==> src/rtl/idli_pkg.sv <==
// Shared types for the idli core: register selectors and ALU opcodes.
package idli_pkg;

  typedef logic [2:0] greg_t;

  localparam int NIB_W = 4;

  typedef enum logic [2:0] {
    ALU_OP_ADD  = 3'b000,
    ALU_OP_SUB  = 3'b001,
    ALU_OP_AND  = 3'b010,
    ALU_OP_OR   = 3'b011,
    ALU_OP_XOR  = 3'b100,
    ALU_OP_ANDN = 3'b101,
    ALU_OP_SHL  = 3'b110,
    ALU_OP_SHLC = 3'b111
  } alu_op_t;

  typedef enum logic {
    ST_IDLE = 1'b0,
    ST_RUN  = 1'b1
  } alu_state_t;

  function automatic logic op_is_shift(alu_op_t op);
    return (op == ALU_OP_SHL) || (op == ALU_OP_SHLC);
  endfunction

  // Logical ops leave the C flag untouched.
  function automatic logic op_writes_c(alu_op_t op);
    return (op == ALU_OP_ADD) || (op == ALU_OP_SUB) || op_is_shift(op);
  endfunction

endpackage

==> src/rtl/idli_alu_nib_m.sv <==
// Combinational 4-bit ALU slice; carry and shift chain through cin/cout and sin/sout.
module idli_alu_nib_m
  import idli_pkg::*;
(
  input  alu_op_t          op,
  input  logic [NIB_W-1:0] b,
  input  logic [NIB_W-1:0] c,
  input  logic             cin,
  input  logic             sin,
  output logic [NIB_W-1:0] result,
  output logic             cout,
  output logic             sout
);

  logic [NIB_W:0] sum;

  always_comb begin
    sum    = {1'b0, b} + {1'b0, ((op == ALU_OP_SUB) ? ~c : c)} + {{NIB_W{1'b0}}, cin};
    result = '0;
    cout   = 1'b0;
    case (op)
      ALU_OP_ADD, ALU_OP_SUB: begin
        result = sum[NIB_W-1:0];
        cout   = sum[NIB_W];
      end
      ALU_OP_AND:  result = b & c;
      ALU_OP_OR:   result = b | c;
      ALU_OP_XOR:  result = b ^ c;
      ALU_OP_ANDN: result = b & ~c;
      ALU_OP_SHL, ALU_OP_SHLC: begin
        result = {b[NIB_W-2:0], sin};
        cout   = b[NIB_W-1];
      end
      default: ;
    endcase
  end

  assign sout = b[NIB_W-1];

endmodule

==> src/rtl/idli_alu_m.sv <==
// Nibble-serial 16-bit ALU, LSB nibble first, four cycles per word.
// IDLI_ALU_SHIFT_EN enables SHL/SHLC; without it those opcodes are reported illegal.
module idli_alu_m
  import idli_pkg::*;
(
  input  logic       i_alu_gck,
  input  logic       i_alu_rst,
  input  logic       i_alu_vld,
  input  alu_op_t    i_alu_op,
  input  greg_t      i_alu_a,
  input  logic [3:0] i_alu_b_data,
  input  logic [3:0] i_alu_c_data,
  output greg_t      o_alu_a,
  output logic       o_alu_a_vld,
  output logic [3:0] o_alu_a_data,
  output logic       o_alu_busy,
  output logic [1:0] o_alu_nib,
  output logic       o_alu_flag_z,
  output logic       o_alu_flag_c,
  output logic       o_alu_flag_n,
  output logic       o_alu_flag_vld,
  output logic       o_alu_illegal
);

  alu_state_t state_q, state_d;
  logic [1:0] nib_q;
  alu_op_t    op_q;
  greg_t      a_q;
  logic       carry_q, zero_q;
  logic       flag_z_q, flag_c_q, flag_n_q, flag_vld_q;

  logic       active, first, last, legal, cur_ill;
  alu_op_t    cur_op;
  greg_t      cur_a;
  logic       cin, sin, cout, zero_acc;
  logic [3:0] res;

`ifdef IDLI_ALU_SHIFT_EN
  logic shift_q, sout;
`else
  logic ill_q, sout_unused;
`endif

  // Nibble 0 uses the live opcode/destination so the result has zero latency.
  always_comb begin
    active = !i_alu_rst && ((state_q == ST_RUN) || i_alu_vld);
    first  = active && (nib_q == 2'd0);
    last   = active && (nib_q == 2'd3);
    cur_op = first ? i_alu_op : op_q;
    cur_a  = first ? i_alu_a : a_q;
    cin    = first ? (cur_op == ALU_OP_SUB) : carry_q;
`ifdef IDLI_ALU_SHIFT_EN
    cur_ill = 1'b0;
    sin     = first ? ((cur_op == ALU_OP_SHLC) && flag_c_q) : shift_q;
`else
    cur_ill = first ? op_is_shift(i_alu_op) : ill_q;
    sin     = 1'b0;
`endif
    legal    = active && !cur_ill;
    zero_acc = (first ? 1'b1 : zero_q) && (res == 4'd0);
  end

  idli_alu_nib_m u_nib (
    .op     (cur_op),
    .b      (i_alu_b_data),
    .c      (i_alu_c_data),
    .cin    (cin),
    .sin    (sin),
    .result (res),
    .cout   (cout),
`ifdef IDLI_ALU_SHIFT_EN
    .sout   (sout)
`else
    .sout   (sout_unused)
`endif
  );

  always_ff @(posedge i_alu_gck or posedge i_alu_rst) begin
    if (i_alu_rst) begin
      state_q <= ST_IDLE;
      nib_q   <= 2'd0;
    end else begin
      state_q <= state_d;
      if (active) nib_q <= nib_q + 2'd1;
    end
  end

  // A new word may only begin at nibble 3; vld elsewhere in RUN is ignored.
  always_comb begin
    state_d = state_q;
    case (state_q)
      ST_IDLE: if (i_alu_vld) state_d = ST_RUN;
      ST_RUN:  if ((nib_q == 2'd3) && !i_alu_vld) state_d = ST_IDLE;
      default: state_d = ST_IDLE;
    endcase
  end

  always_comb begin
    o_alu_a_vld    = legal;
    o_alu_a_data   = legal ? res : 4'd0;
    o_alu_a        = active ? cur_a : greg_t'(3'd0);
    o_alu_busy     = (state_q == ST_RUN) && (nib_q != 2'd0);
    o_alu_nib      = nib_q;
    o_alu_illegal  = first && cur_ill;
    o_alu_flag_z   = flag_z_q;
    o_alu_flag_c   = flag_c_q;
    o_alu_flag_n   = flag_n_q;
    o_alu_flag_vld = flag_vld_q;
  end

  always_ff @(posedge i_alu_gck or posedge i_alu_rst) begin
    if (i_alu_rst) begin
      op_q       <= ALU_OP_ADD;
      a_q        <= '0;
      carry_q    <= 1'b0;
      zero_q     <= 1'b0;
      flag_z_q   <= 1'b0;
      flag_c_q   <= 1'b0;
      flag_n_q   <= 1'b0;
      flag_vld_q <= 1'b0;
`ifdef IDLI_ALU_SHIFT_EN
      shift_q    <= 1'b0;
`else
      ill_q      <= 1'b0;
`endif
    end else begin
      flag_vld_q <= last && legal;
      if (active) begin
        if (first) begin
          op_q <= i_alu_op;
          a_q  <= i_alu_a;
`ifndef IDLI_ALU_SHIFT_EN
          ill_q <= cur_ill;
`endif
        end
        carry_q <= cout;
        zero_q  <= zero_acc;
`ifdef IDLI_ALU_SHIFT_EN
        shift_q <= sout;
`endif
        if (last && legal) begin
          flag_z_q <= zero_acc;
          flag_n_q <= res[3];
          if (op_writes_c(cur_op)) flag_c_q <= cout;
        end
      end
    end
  end

endmodule

==> config.mk <==
export PLATFORM = asap7
export DESIGN_NAME = idli_alu_m
export DESIGN_NICKNAME = d
export VERILOG_FILES = /design/src/rtl/idli_pkg.sv /design/src/rtl/idli_alu_nib_m.sv /design/src/rtl/idli_alu_m.sv
export SDC_FILE = /design/constraint.sdc
export NUM_CORES = 1
export LEC_CHECK = 0
export BUFFER_PORTS_ARGS = -buffer_cell BUFx4_ASAP7_75t_R
export CAP_MARGIN = 15
export CORE_MARGIN = 1.2
export CORE_UTILIZATION = 55
export CORNER = BC
export CTS_CLUSTER_DIAMETER = 20
export DETAILED_ROUTE_END_ITERATION = 12
export GPL_TIMING_DRIVEN = 1
export PLACE_DENSITY = 0.9
export REMOVE_ABC_BUFFERS = 1
export SETUP_SLACK_MARGIN = 20.0
export SYNTH_ARGS = -nofsm -noshare
export SYNTH_HDL_FRONTEND = slang
export SYNTH_SLANG_ARGS = --single-unit
==> constraint.sdc <==
# times in ps, capacitances in fF
create_clock -name i_alu_gck -period 475 [get_ports i_alu_gck]
set_input_delay 23.75 -clock i_alu_gck [delete_from_list [all_inputs] [get_ports i_alu_gck]]
set_output_delay 23.75 -clock i_alu_gck [all_outputs]
set_load 5 [all_outputs]
==> results.toml, run 1 <==
[logic_synthesis]
synth_most_common_cell = "INVx1"
synth_cells = 182
yosysTopAreaCell = "DFFASRHQNx1"
ys_async_sr_fraction_pct = 100
synthTopCellsByCount = "26 x INVx1, 19 x AND2x2, 16 x DFFASRHQNx1"
postSynthAreaPerCell_um2 = 0.124
ys_warn_count = 1
synth_area_um2 = 22.6
ys_seq_area_share_pct = 26.9
synth.top_cells.by_area = "DFFASRHQNx1 27%, AND2x2 7.4%, AO21x1 5.0%"
synth_flop_cell = "DFFASRHQNx1"
synth_cell_types = 38
ys_ff_latch = 16
synth_top_area_share_pct = 26.9

[floorplan]
fp.dieW_um = 8.81
die_area_um2 = 77.6
rows = 23
core_area_um2 = 39.2
dieHeight_um = 8.81
io_pins = 33
start_util_pct = 57.6

[clocking]
cts.path.max_buffers = 2
clkSlewWorstSetupHoldPaths_ps = 19
cts_hold_buf = 0
cts_setup_buffers = 0
insertion_delay_ps = 32
cts.htree.levels = 1
clock-root-buffer = "BUFx2"
cts_made_buffers = 3
cts_resized = 0
clkSinkCount = 16
cts_tree = "built"

[sta]
skew_ps = 3.11
whs_ps = 9.33
tightest_slew_ps = 64.5
slew_violations = 0
setup_violations = 0
timing.fmax_ghz = 2.45
rsz0062_at_grt = "false"
period_share_pct = 86.1
min_period_ps = 409
maxSlewHeadroom_pct = 79.8
finalHoldViolCount = 0
setup_tns_ps = 0

[route]
wl_m3_um = 210
ant_nets = 0
initialDrtViolationCount = 53
wl_m2_um = 158
dr.pass1.iters = 2
finalWirelength_um = 438
vias_per_cell = 6.38
wl_per_cell_um = 1.61
dr_wl_m4_um = 50
route.detailed.drc = 0
vias = 1735

[pwr]
worst_ir_drop_vdd_v = 0.00453
total_power_mw = 0.513
powerDensity_nw_per_um2 = 18700
p_leak_nw = 16.2

[placement]
io_buffers = 32
hpwl_um = 369
place.gp.congestion = 0.487

[worst_setup_path]
crit_type = "reg2out"
cp.arrival_ps = 385
critPathMaxFanout = 7
worstPathRequired_ps = 451
worstSetupStartpointType = "flip-flop"
critPathCaptureType = "primary output"

[grt]
first_global_vias = 1583
grt_pass1_wl_um = 719
overflow = 0
grt_use_total_pct = 7.00
grt_max_degree = 19

[finish]
nets = 247
area_growth_pct = 21.4
drive_above_1_share_pct = 45.1
fillers = 212
num_antenna_cells = 0
multi_input_area_um2 = 14.5
regArea_um2 = 6.07

[status]
status = "finished, final reports clean"

[hold_path]
worstHoldPathType = "in2reg"

[run]
cap_violations = 0
registers in the layout, summed over array words and instances (netlist names):
signal          flops
a_q                 3
op_q                3
o_alu_nib           2
carry_q             1
ill_q               1
o_alu_flag_c        1
o_alu_flag_n        1
o_alu_flag_vld      1
o_alu_flag_z        1
state_q             1
zero_q              1
final cells by class:
type,count,area share [%]
multi-input cells,131,53.0
flip-flops and latches,16,22.1
repair buffers,33,12.2
well taps,46,4.89
inverters,27,4.47
tie cells,16,2.55
clock buffers,3,0.797
stage by stage:
step	util, %	setup slack [ps]	instances	area (um2)
2_1_floorplan	-	128	190	22.5
4_1_cts	69.9	66.3	272	27.4
3_3_place_gp	69.3	107	269	27.2
6_report	69.9	66.1	272	27.4
5_1_grt	69.9	53.4	272	27.4
3_5_place_dp	69.3	103	269	27.2
cell families (layout without fill, tap and decap cells):
kind of cell | Yosys count | in the layout | share of synthesized area, %
AND/OR/NAND/NOR | 70 | 70 | 29.1
AO/OA/AOI/OAI | 50 | 50 | 27.4
buffers and inverters | 34 | 63 | 8.65
flip-flops | 16 | 16 | 26.9
XOR/XNOR | 6 | 6 | 4.26
adder cells (fa/ha/maj) | 5 | 5 | 3.55
other | 1 | 16 | 0.194
power breakdown:
group | leakage, nW | switching [mW] | total (mW) | internal, mW
clock network | 0.130 | 0.0148 | 0.0234 | 0.00862
registers | 1.84 | 0.0238 | 0.107 | 0.0832
logic | 14.2 | 0.194 | 0.383 | 0.188
worst paths after layout:
path                                   start              end  slack, ps  cells after the start
worst min-delay path               i_alu_vld          state_q          9                      2
worst min register to register  o_alu_flag_z     o_alu_flag_z         40                      1
max in group asynchronous          i_alu_rst     o_alu_flag_c        444                      3
worst max-delay path            o_alu_nib[1]  o_alu_a_data[2]         66                     13
min in group asynchronous          i_alu_rst           zero_q         17                      3
worst max register to register  o_alu_nib[1]           zero_q        120                     11
critical path, stage by stage, from the launching register on:
cell and delay (ps):
DFFASRHQNx1 62, NAND2x1 21, AO211x2 26, OR2x2 24, AND2x2 16, XNOR2x2 27, FAx1 28, FAx1 22
XNOR2x2 24, OR4x1 26, OA211x2 32, INVx1 8, AND2x2 14, BUFx4 20
per-layer routing:
layer	vias up	GRT usage [%]	part of all wire, %
M1	695	-	-
M5	0	1.71	4.3
M2	903	16.1	36
M4	20	2.22	11
M6	0	0	0
M3	117	13.9	48
M7	-	0	0
cells in the final DEF (no fill, tap or decap), types with 2 or more instances in the layout:
| cell type | Yosys | routed |
|---|---|---|
| AND2x2 | 19 | 19 |
| AND3x1 | 8 | 8 |
| AND4x1 | 3 | 3 |
| AO211x2 | 3 | 3 |
| AO21x1 | 13 | 13 |
| AOI22x1 | 2 | 2 |
| BUFx2 | 4 | 3 |
| BUFx4 | 0 | 32 |
| DFFASRHQNx1 | 16 | 16 |
| FAx1 | 2 | 2 |
| INVx1 | 26 | 26 |
| MAJx2 | 3 | 3 |
| NAND2x1 | 10 | 10 |
| NAND3x1 | 3 | 3 |
| NOR2x1 | 8 | 8 |
| OA211x2 | 8 | 8 |
| OA21x2 | 11 | 11 |
| OAI22x1 | 3 | 3 |
| OR2x2 | 6 | 6 |
| OR3x1 | 7 | 7 |
| OR3x2 | 2 | 2 |
| OR4x1 | 2 | 2 |
| TIEHIx1 | 1 | 16 |
| XNOR2x2 | 5 | 5 |
Power figures use the tool's default switching activity.
==> run 2, diff against run 1 <==
- ABC_AREA: unset -> 1
- PLACE_DENSITY: 0.9 -> 0.91
- TNS_END_PERCENT: unset -> 1
==> run 2 against run 1 <==
  * Routed wire length increased by 3.4%
  * Critical path type unchanged
  * Largest power group unchanged
  * Total power is 23% higher
  * Cell count increased by 6.6%
  * Critical path depth grew 3
  * Sequential share of layout area decreased by 1.6 points
  * Synthesized cell count is 4.9% higher
  * Area after synthesis up 4.6%
==> results.toml, run 2 <==
[logic_synthesis]
yosysTopAreaCell = "DFFASRHQNx1"
postSynthAreaPerCell_um2 = 0.124
ys_seq_area_share_pct = 25.7
ys_warn_count = 1
synth_area_um2 = 23.6
ys_ff_latch = 16
synth.top_cells.by_area = "DFFASRHQNx1 26%, OAI21x1 9.4%, AOI21x1 8.4%"
synth_flop_cell = "DFFASRHQNx1"
synthTopCellsByCount = "24 x INVx1, 22 x NOR2x1, 19 x OAI21x1"
synth_top_area_share_pct = 25.7
synth_cell_types = 25
synth_most_common_cell = "INVx1"
synth_cells = 191
ys_async_sr_fraction_pct = 100

[route]
ant_nets = 0
wl_per_cell_um = 1.56
vias_per_cell = 5.96
finalWirelength_um = 453
route.detailed.drc = 0
dr.pass1.iters = 2
vias = 1728
initialDrtViolationCount = 24

[worst_setup_path]
cp_slowest_stage_delay_ps = 55
cpMostUsedCell = "NAND2x2"
worstPathRequired_ps = 451
cp.arrival_ps = 404
crit_type = "reg2out"
worst_r2r_path_depth = 18
cp-startpoint = "o_alu_nib[0]"
worstSetupStartpointType = "flip-flop"
worst_path_max_delay_cell = "DFFASRHQNx1"
path_delay_family = "simple AND/OR/NAND/NOR gates"
critPathCaptureType = "primary output"
crit_chain = "NAND2x2 -> INVx4 -> NAND2x2 -> NAND2x2 -> INVx2 -> NOR2x2 -> NAND2x2 -> XOR2x2 -> FAx1 -> FAx1 -> INVx1 -> AOI22x1 -> OAI21x1 -> NOR2x1 -> NOR2x1 -> BUFx4"
r2r_end = "zero_q"
crit_buf_inv = 4
critPathMaxFanout = 12
critical_path_depth = 16
timing.rr.start = "o_alu_nib[0]"
critPathCapture = "o_alu_a_data[1]"
ff2ff_setup_slack_ps = 84

[finish]
drive_above_1_share_pct = 34.4
layout_common_cells = "32 x BUFx4, 24 x INVx1, 22 x NOR2x1"
area_growth_pct = 25.0
layout_commonest_cell = "BUFx4"
instances_no_fill = 290
fillers = 207
utilization_pct = 73.4
nets = 264
num_antenna_cells = 0

[floorplan]
fp.dieW_um = 8.96
rows = 23
start_util_pct = 58.7
die_area_um2 = 80.2
core_area_um2 = 40.2
io_pins = 33
dieHeight_um = 8.96

[pwr]
p_clk_share_pct = 5.5
combPwrFrac_pct = 78.5
p_seq_share_pct = 16.0
swShare_pct = 52.5
p_leak_nw = 16.6
powerDensity_nw_per_um2 = 21300
worst_ir_drop_vdd_v = 0.00590
p_int_mw = 0.299
switchingPower_mw = 0.331

[grt]
grt_use_total_pct = 6.86
first_global_vias = 1566
grt_pass1_wl_um = 708
m3_usage_pct = 14.2
grt_max_degree = 18
use_m2_pct = 15.2
overflow = 0
grt_busiest_layer = "M2"
grt_use_m4_pct = 2.03

[run]
cap_violations = 0

[sta]
setup_violations = 0
min_period_ps = 428
skew_ps = 2.41
setup_tns_ps = 0
period_share_pct = 90.1
timing.fmax_ghz = 2.34
maxSlewHeadroom_pct = 81.0
rsz0062_at_grt = "false"
slew_violations = 0
finalHoldViolCount = 0
tightest_slew_ps = 60.7

[clocking]
insertion_delay_ps = 33
cts.htree.levels = 1
clock-root-buffer = "BUFx2"
cts_made_buffers = 3
cts_tree = "built"
cts_resized = 0
clkSinkCount = 16
cts.path.max_buffers = 2
clkSlewWorstSetupHoldPaths_ps = 21

[status]
status = "finished, final reports clean"

[placement]
io_buffers = 32
placed_cells = 277
place.gp.congestion = 0.511
hpwl_um = 364

[hold_path]
worstHoldPathType = "in2async"
==> run 2: changes by cell type after synthesis, moves of 7 or more <==
cell	previous run	this run
OR3x1	7	0
NAND2x1	10	18
OA211x2	8	0
AND2x2	19	10
NAND2x2	0	8
AOI21x1	1	17
OAI21x1	1	19
NOR2x1	8	22
==> run 2: how the worst min path moves through the flow <==
stage	startpoint	end
2_1_floorplan	i_alu_rst	a_q[0]
5_1_grt	i_alu_rst	state_q
6_report	i_alu_rst	o_alu_nib[1]
4_1_cts	i_alu_rst	o_alu_nib[1]
3_3_place_gp	i_alu_rst	o_alu_nib[0]
3_5_place_dp	i_alu_rst	o_alu_nib[1]
==> run 2: stage by stage <==
step                      worst slack [ps]  hold slack (ps)  area [um2]  total power [mW]
after detailed placement              65.7             41.5        28.3             0.585
after global routing                  29.3             4.46        29.5             0.655
after floorplan                       88.4             20.8        23.7             0.503
after CTS                             26.4             5.69        28.7             0.619
after global placement                71.9             41.4        28.3             0.579
final                                 46.9             5.37        29.5             0.630
==> run 2: repair_timing <==
action                                 CTS  global route
setup buffers                            0             9
endpoints found under the hold margin    0             0
setup endpoints to repair                0             2
hold buffers                             0             0
==> run 2: routing by layer <==
metal | vias to the layer above | wire length [um]
M4 | 29 | 32
M7 | - | 0
M6 | 0 | 0
M3 | 91 | 228
M1 | 682 | -
M5 | 0 | 22
M2 | 926 | 169
==> run 2: cell families after synthesis <==
logic type / Yosys count / share of synthesized area (%)
AND/OR/NAND/NOR: 74 / 33.2
adder cells (fa/ha/maj): 2 / 1.73
buffers and inverters: 38 / 8.82
flip-flops: 16 / 25.7
AO/OA/AOI/OAI: 52 / 24.8
XOR/XNOR: 8 / 5.61
other: 1 / 0.185
==> run 2: power by group through the flow <==
stage	Clock, mW	Sequential [mW]	Combinational, mW
2_1_floorplan	0	0.101	0.402
3_3_place_gp	0	0.102	0.477
3_5_place_dp	0	0.102	0.482
4_1_cts	0.0347	0.101	0.483
5_1_grt	0.0360	0.102	0.516
6_report	0.0346	0.101	0.495
==> run 2: cell type report <==
class                           count  area [um2]  share of cell area, %
Tie cell                           16       0.700                   2.37
Multi-Input combinational cell    136        15.4                   52.3
Clock buffer                        4       0.394                   1.33
Sequential cell                    16        6.07                   20.5
Timing Repair Buffer               41        4.11                   13.9
Inverter                           31        1.49                   5.03
Tap cell                           46        1.34                   4.54
==> run 3, diff against run 2 <==
- CORE_UTILIZATION: 55 -> 51
- PLACE_DENSITY: 0.91 -> 0.89
- clock period: 475 -> 349 ps (I/O delays scaled with it)
==> run 3 against run 2 <==
  * Setup slack worse by 49 ps
  * Combinational power is 54% higher
  * Die area is 5.7% higher
  * Sequential cell count stayed put
  * Non-clock buffer count is 14 higher
  * Critical path depth stayed put
  * The run now ends with negative setup slack unresolved
  * Register-to-register slack worse by 71 ps
  * Worst hold slack worse by 3.5 ps
  * Global-route usage is 0.35 points higher
  * Routed wire length is 6.0% higher
  * Largest cell class unchanged
==> results.toml, run 3 (synthesis results as in run 2) <==
[status]
status = "finished, violations left"
violations = "negative setup slack"

[hold_path]
worstHoldStart = "i_alu_vld"
worstHoldPathType = "in2reg"
hold_path_end = "state_q"
min_path_cells = 2

[worst_setup_path]
cp-startpoint = "state_q"
worst_path_max_delay_cell = "DFFASRHQNx1"
r2r_end = "zero_q"
worstSetupStartpointType = "flip-flop"
cp_slowest_stage_delay_ps = 48
cpMostUsedCell = "OAI21x1"
cp.arrival_ps = 333
worst_r2r_path_depth = 19
ff2ff_setup_slack_ps = 13
path_delay_family = "adder cells"
crit_buf_inv = 4
worstPathRequired_ps = 332
critPathMaxFanout = 4
crit_chain = "BUFx3 -> INVx2 -> OAI21x1 -> OAI21x1 -> NAND2x2 -> NOR2x2 -> NAND2x2 -> XOR2x2 -> FAx1 -> FAx1 -> INVx1 -> AOI22x1 -> OAI21x1 -> NOR2x1 -> NOR2x1 -> BUFx6f"
crit_type = "reg2out"
timing.rr.start = "state_q"
critPathCaptureType = "primary output"

[pwr]
total_power_mw = 0.944
powerDensity_nw_per_um2 = 30400
p_leak_nw = 18.0
p_int_mw = 0.471
combPwrFrac_pct = 80.8
p_clk_share_pct = 4.9
worst_ir_drop_vdd_v = 0.00588
switchingPower_mw = 0.474
swShare_pct = 50.2
p_seq_share_pct = 14.3

[route]
ant_nets = 0
wl_per_cell_um = 1.57
wl_m2_um = 171
dr_wl_m4_um = 30
routed.top_layer = "M5"
wl_m3_um = 256
route.detailed.drc = 0
initialDrtViolationCount = 16
finalWirelength_um = 480
dr.pass1.iters = 2
vias = 1797
vias_per_cell = 5.87

[finish]
drive_above_1_share_pct = 38.8
utilization_pct = 71.0
fillers = 227
layout_common_cells = "29 x BUFx4, 24 x INVx1, 22 x BUFx3"
num_antenna_cells = 0
nets = 278
area_growth_pct = 31.5
layout_commonest_cell = "BUFx4"
multi_input_area_um2 = 15.6
regArea_um2 = 6.07

[floorplan]
dieHeight_um = 9.21
rows = 24
die_area_um2 = 84.8
core_area_um2 = 43.7
fp.dieW_um = 9.21
start_util_pct = 54.0
io_pins = 33

[clocking]
cts.path.max_buffers = 2
insertion_delay_ps = 32
cts_tree = "built"
cts_made_buffers = 3
clock-root-buffer = "BUFx2"
cts_hold_buf = 0
clkSinkCount = 16
clkSlewWorstSetupHoldPaths_ps = 21
cts.htree.levels = 1

[sta]
min_period_ps = 351
whs_ps = 1.84
setup_violations = 2
rsz0062_at_grt = "true"
maxSlewHeadroom_pct = 84.2
finalHoldViolCount = 0
slew_violations = 0
period_share_pct = 100
finalWorstSetupSlack_ps = -1.74
setup_tns_ps = -2.91
timing.fmax_ghz = 2.85
skew_ps = 2.61
tightest_slew_ps = 50.4

[placement]
place_ws_ps = 2.19
io_buffers = 32
hpwl_um = 392
place.gp.congestion = 0.498

[run]
cap_violations = 0

[grt]
overflow = 0
grt_pass1_wl_um = 804
grt_max_degree = 17
first_global_vias = 1800
grt_use_total_pct = 7.22
## run 3: cell count changes in the layout (fill, tap and decap cells not counted), sizes merged
cell,change
BUF,+14
## run 3: worst max-delay path by stage
stage                      end  slack (ps)  cells after the start
2_1_floorplan           zero_q         -38                     16
3_3_place_gp      o_alu_flag_z          11                     17
3_5_place_dp      o_alu_flag_z           2                     17
4_1_cts        o_alu_a_data[1]        -0.6                     14
5_1_grt        o_alu_a_data[1]         -15                     16
6_report       o_alu_a_data[1]          -2                     16
## run 3: worst register-to-register path, delay by kind of cell, from the launching register on
kind,cells,stage delay (ps)
AOI/OAI and AO/OA,5,63
buffers and inverters,4,48
adders and majority gates,2,64
DFF,1,48
xor gates and xnor gates,1,23
and+or+nand+nor,7,78
## run 3: through the flow
step,cells,instance area [um2]
3_3_place_gp,288,29.1
5_1_grt,306,31.1
3_5_place_dp,288,29.1
2_1_floorplan,199,23.7
4_1_cts,305,31.0
6_report,306,31.1
## run 3: per-layer routing
layer  global-route usage, %  vias up
M1                         -      711
M2                      15.1      960
M3                      15.5      101
M4                      1.61       25
M5                      2.45        0
M6                         0        0
M7                         0        -
## run 3: cell type report
class / instances / area share, %
flip-flops and latches: 16 / 19.5
repair buffers: 55 / 17.6
tie cells: 16 / 2.25
well taps: 48 / 4.50
inverters: 31 / 4.79
multi-input cells: 136 / 50.1
clock buffers: 4 / 1.27
## run 3: repair_timing
action / 4_1_cts / 5_1_grt
resized for setup: 10 / 0
setup buffers: 13 / 1
pin swaps: 19 / 3
endpoints found under the setup margin: 6 / 6
## run 3: power by group through the flow
| stage | clock network, mW | logic (mW) | registers [mW] |
|---|---|---|---|
| global placement | 0 | 0.676 | 0.139 |
| global route | 0.0485 | 0.794 | 0.137 |
| detailed placement | 0 | 0.684 | 0.140 |
| floorplan | 0 | 0.547 | 0.137 |
| CTS | 0.0467 | 0.759 | 0.136 |
| finish | 0.0461 | 0.763 | 0.135 |
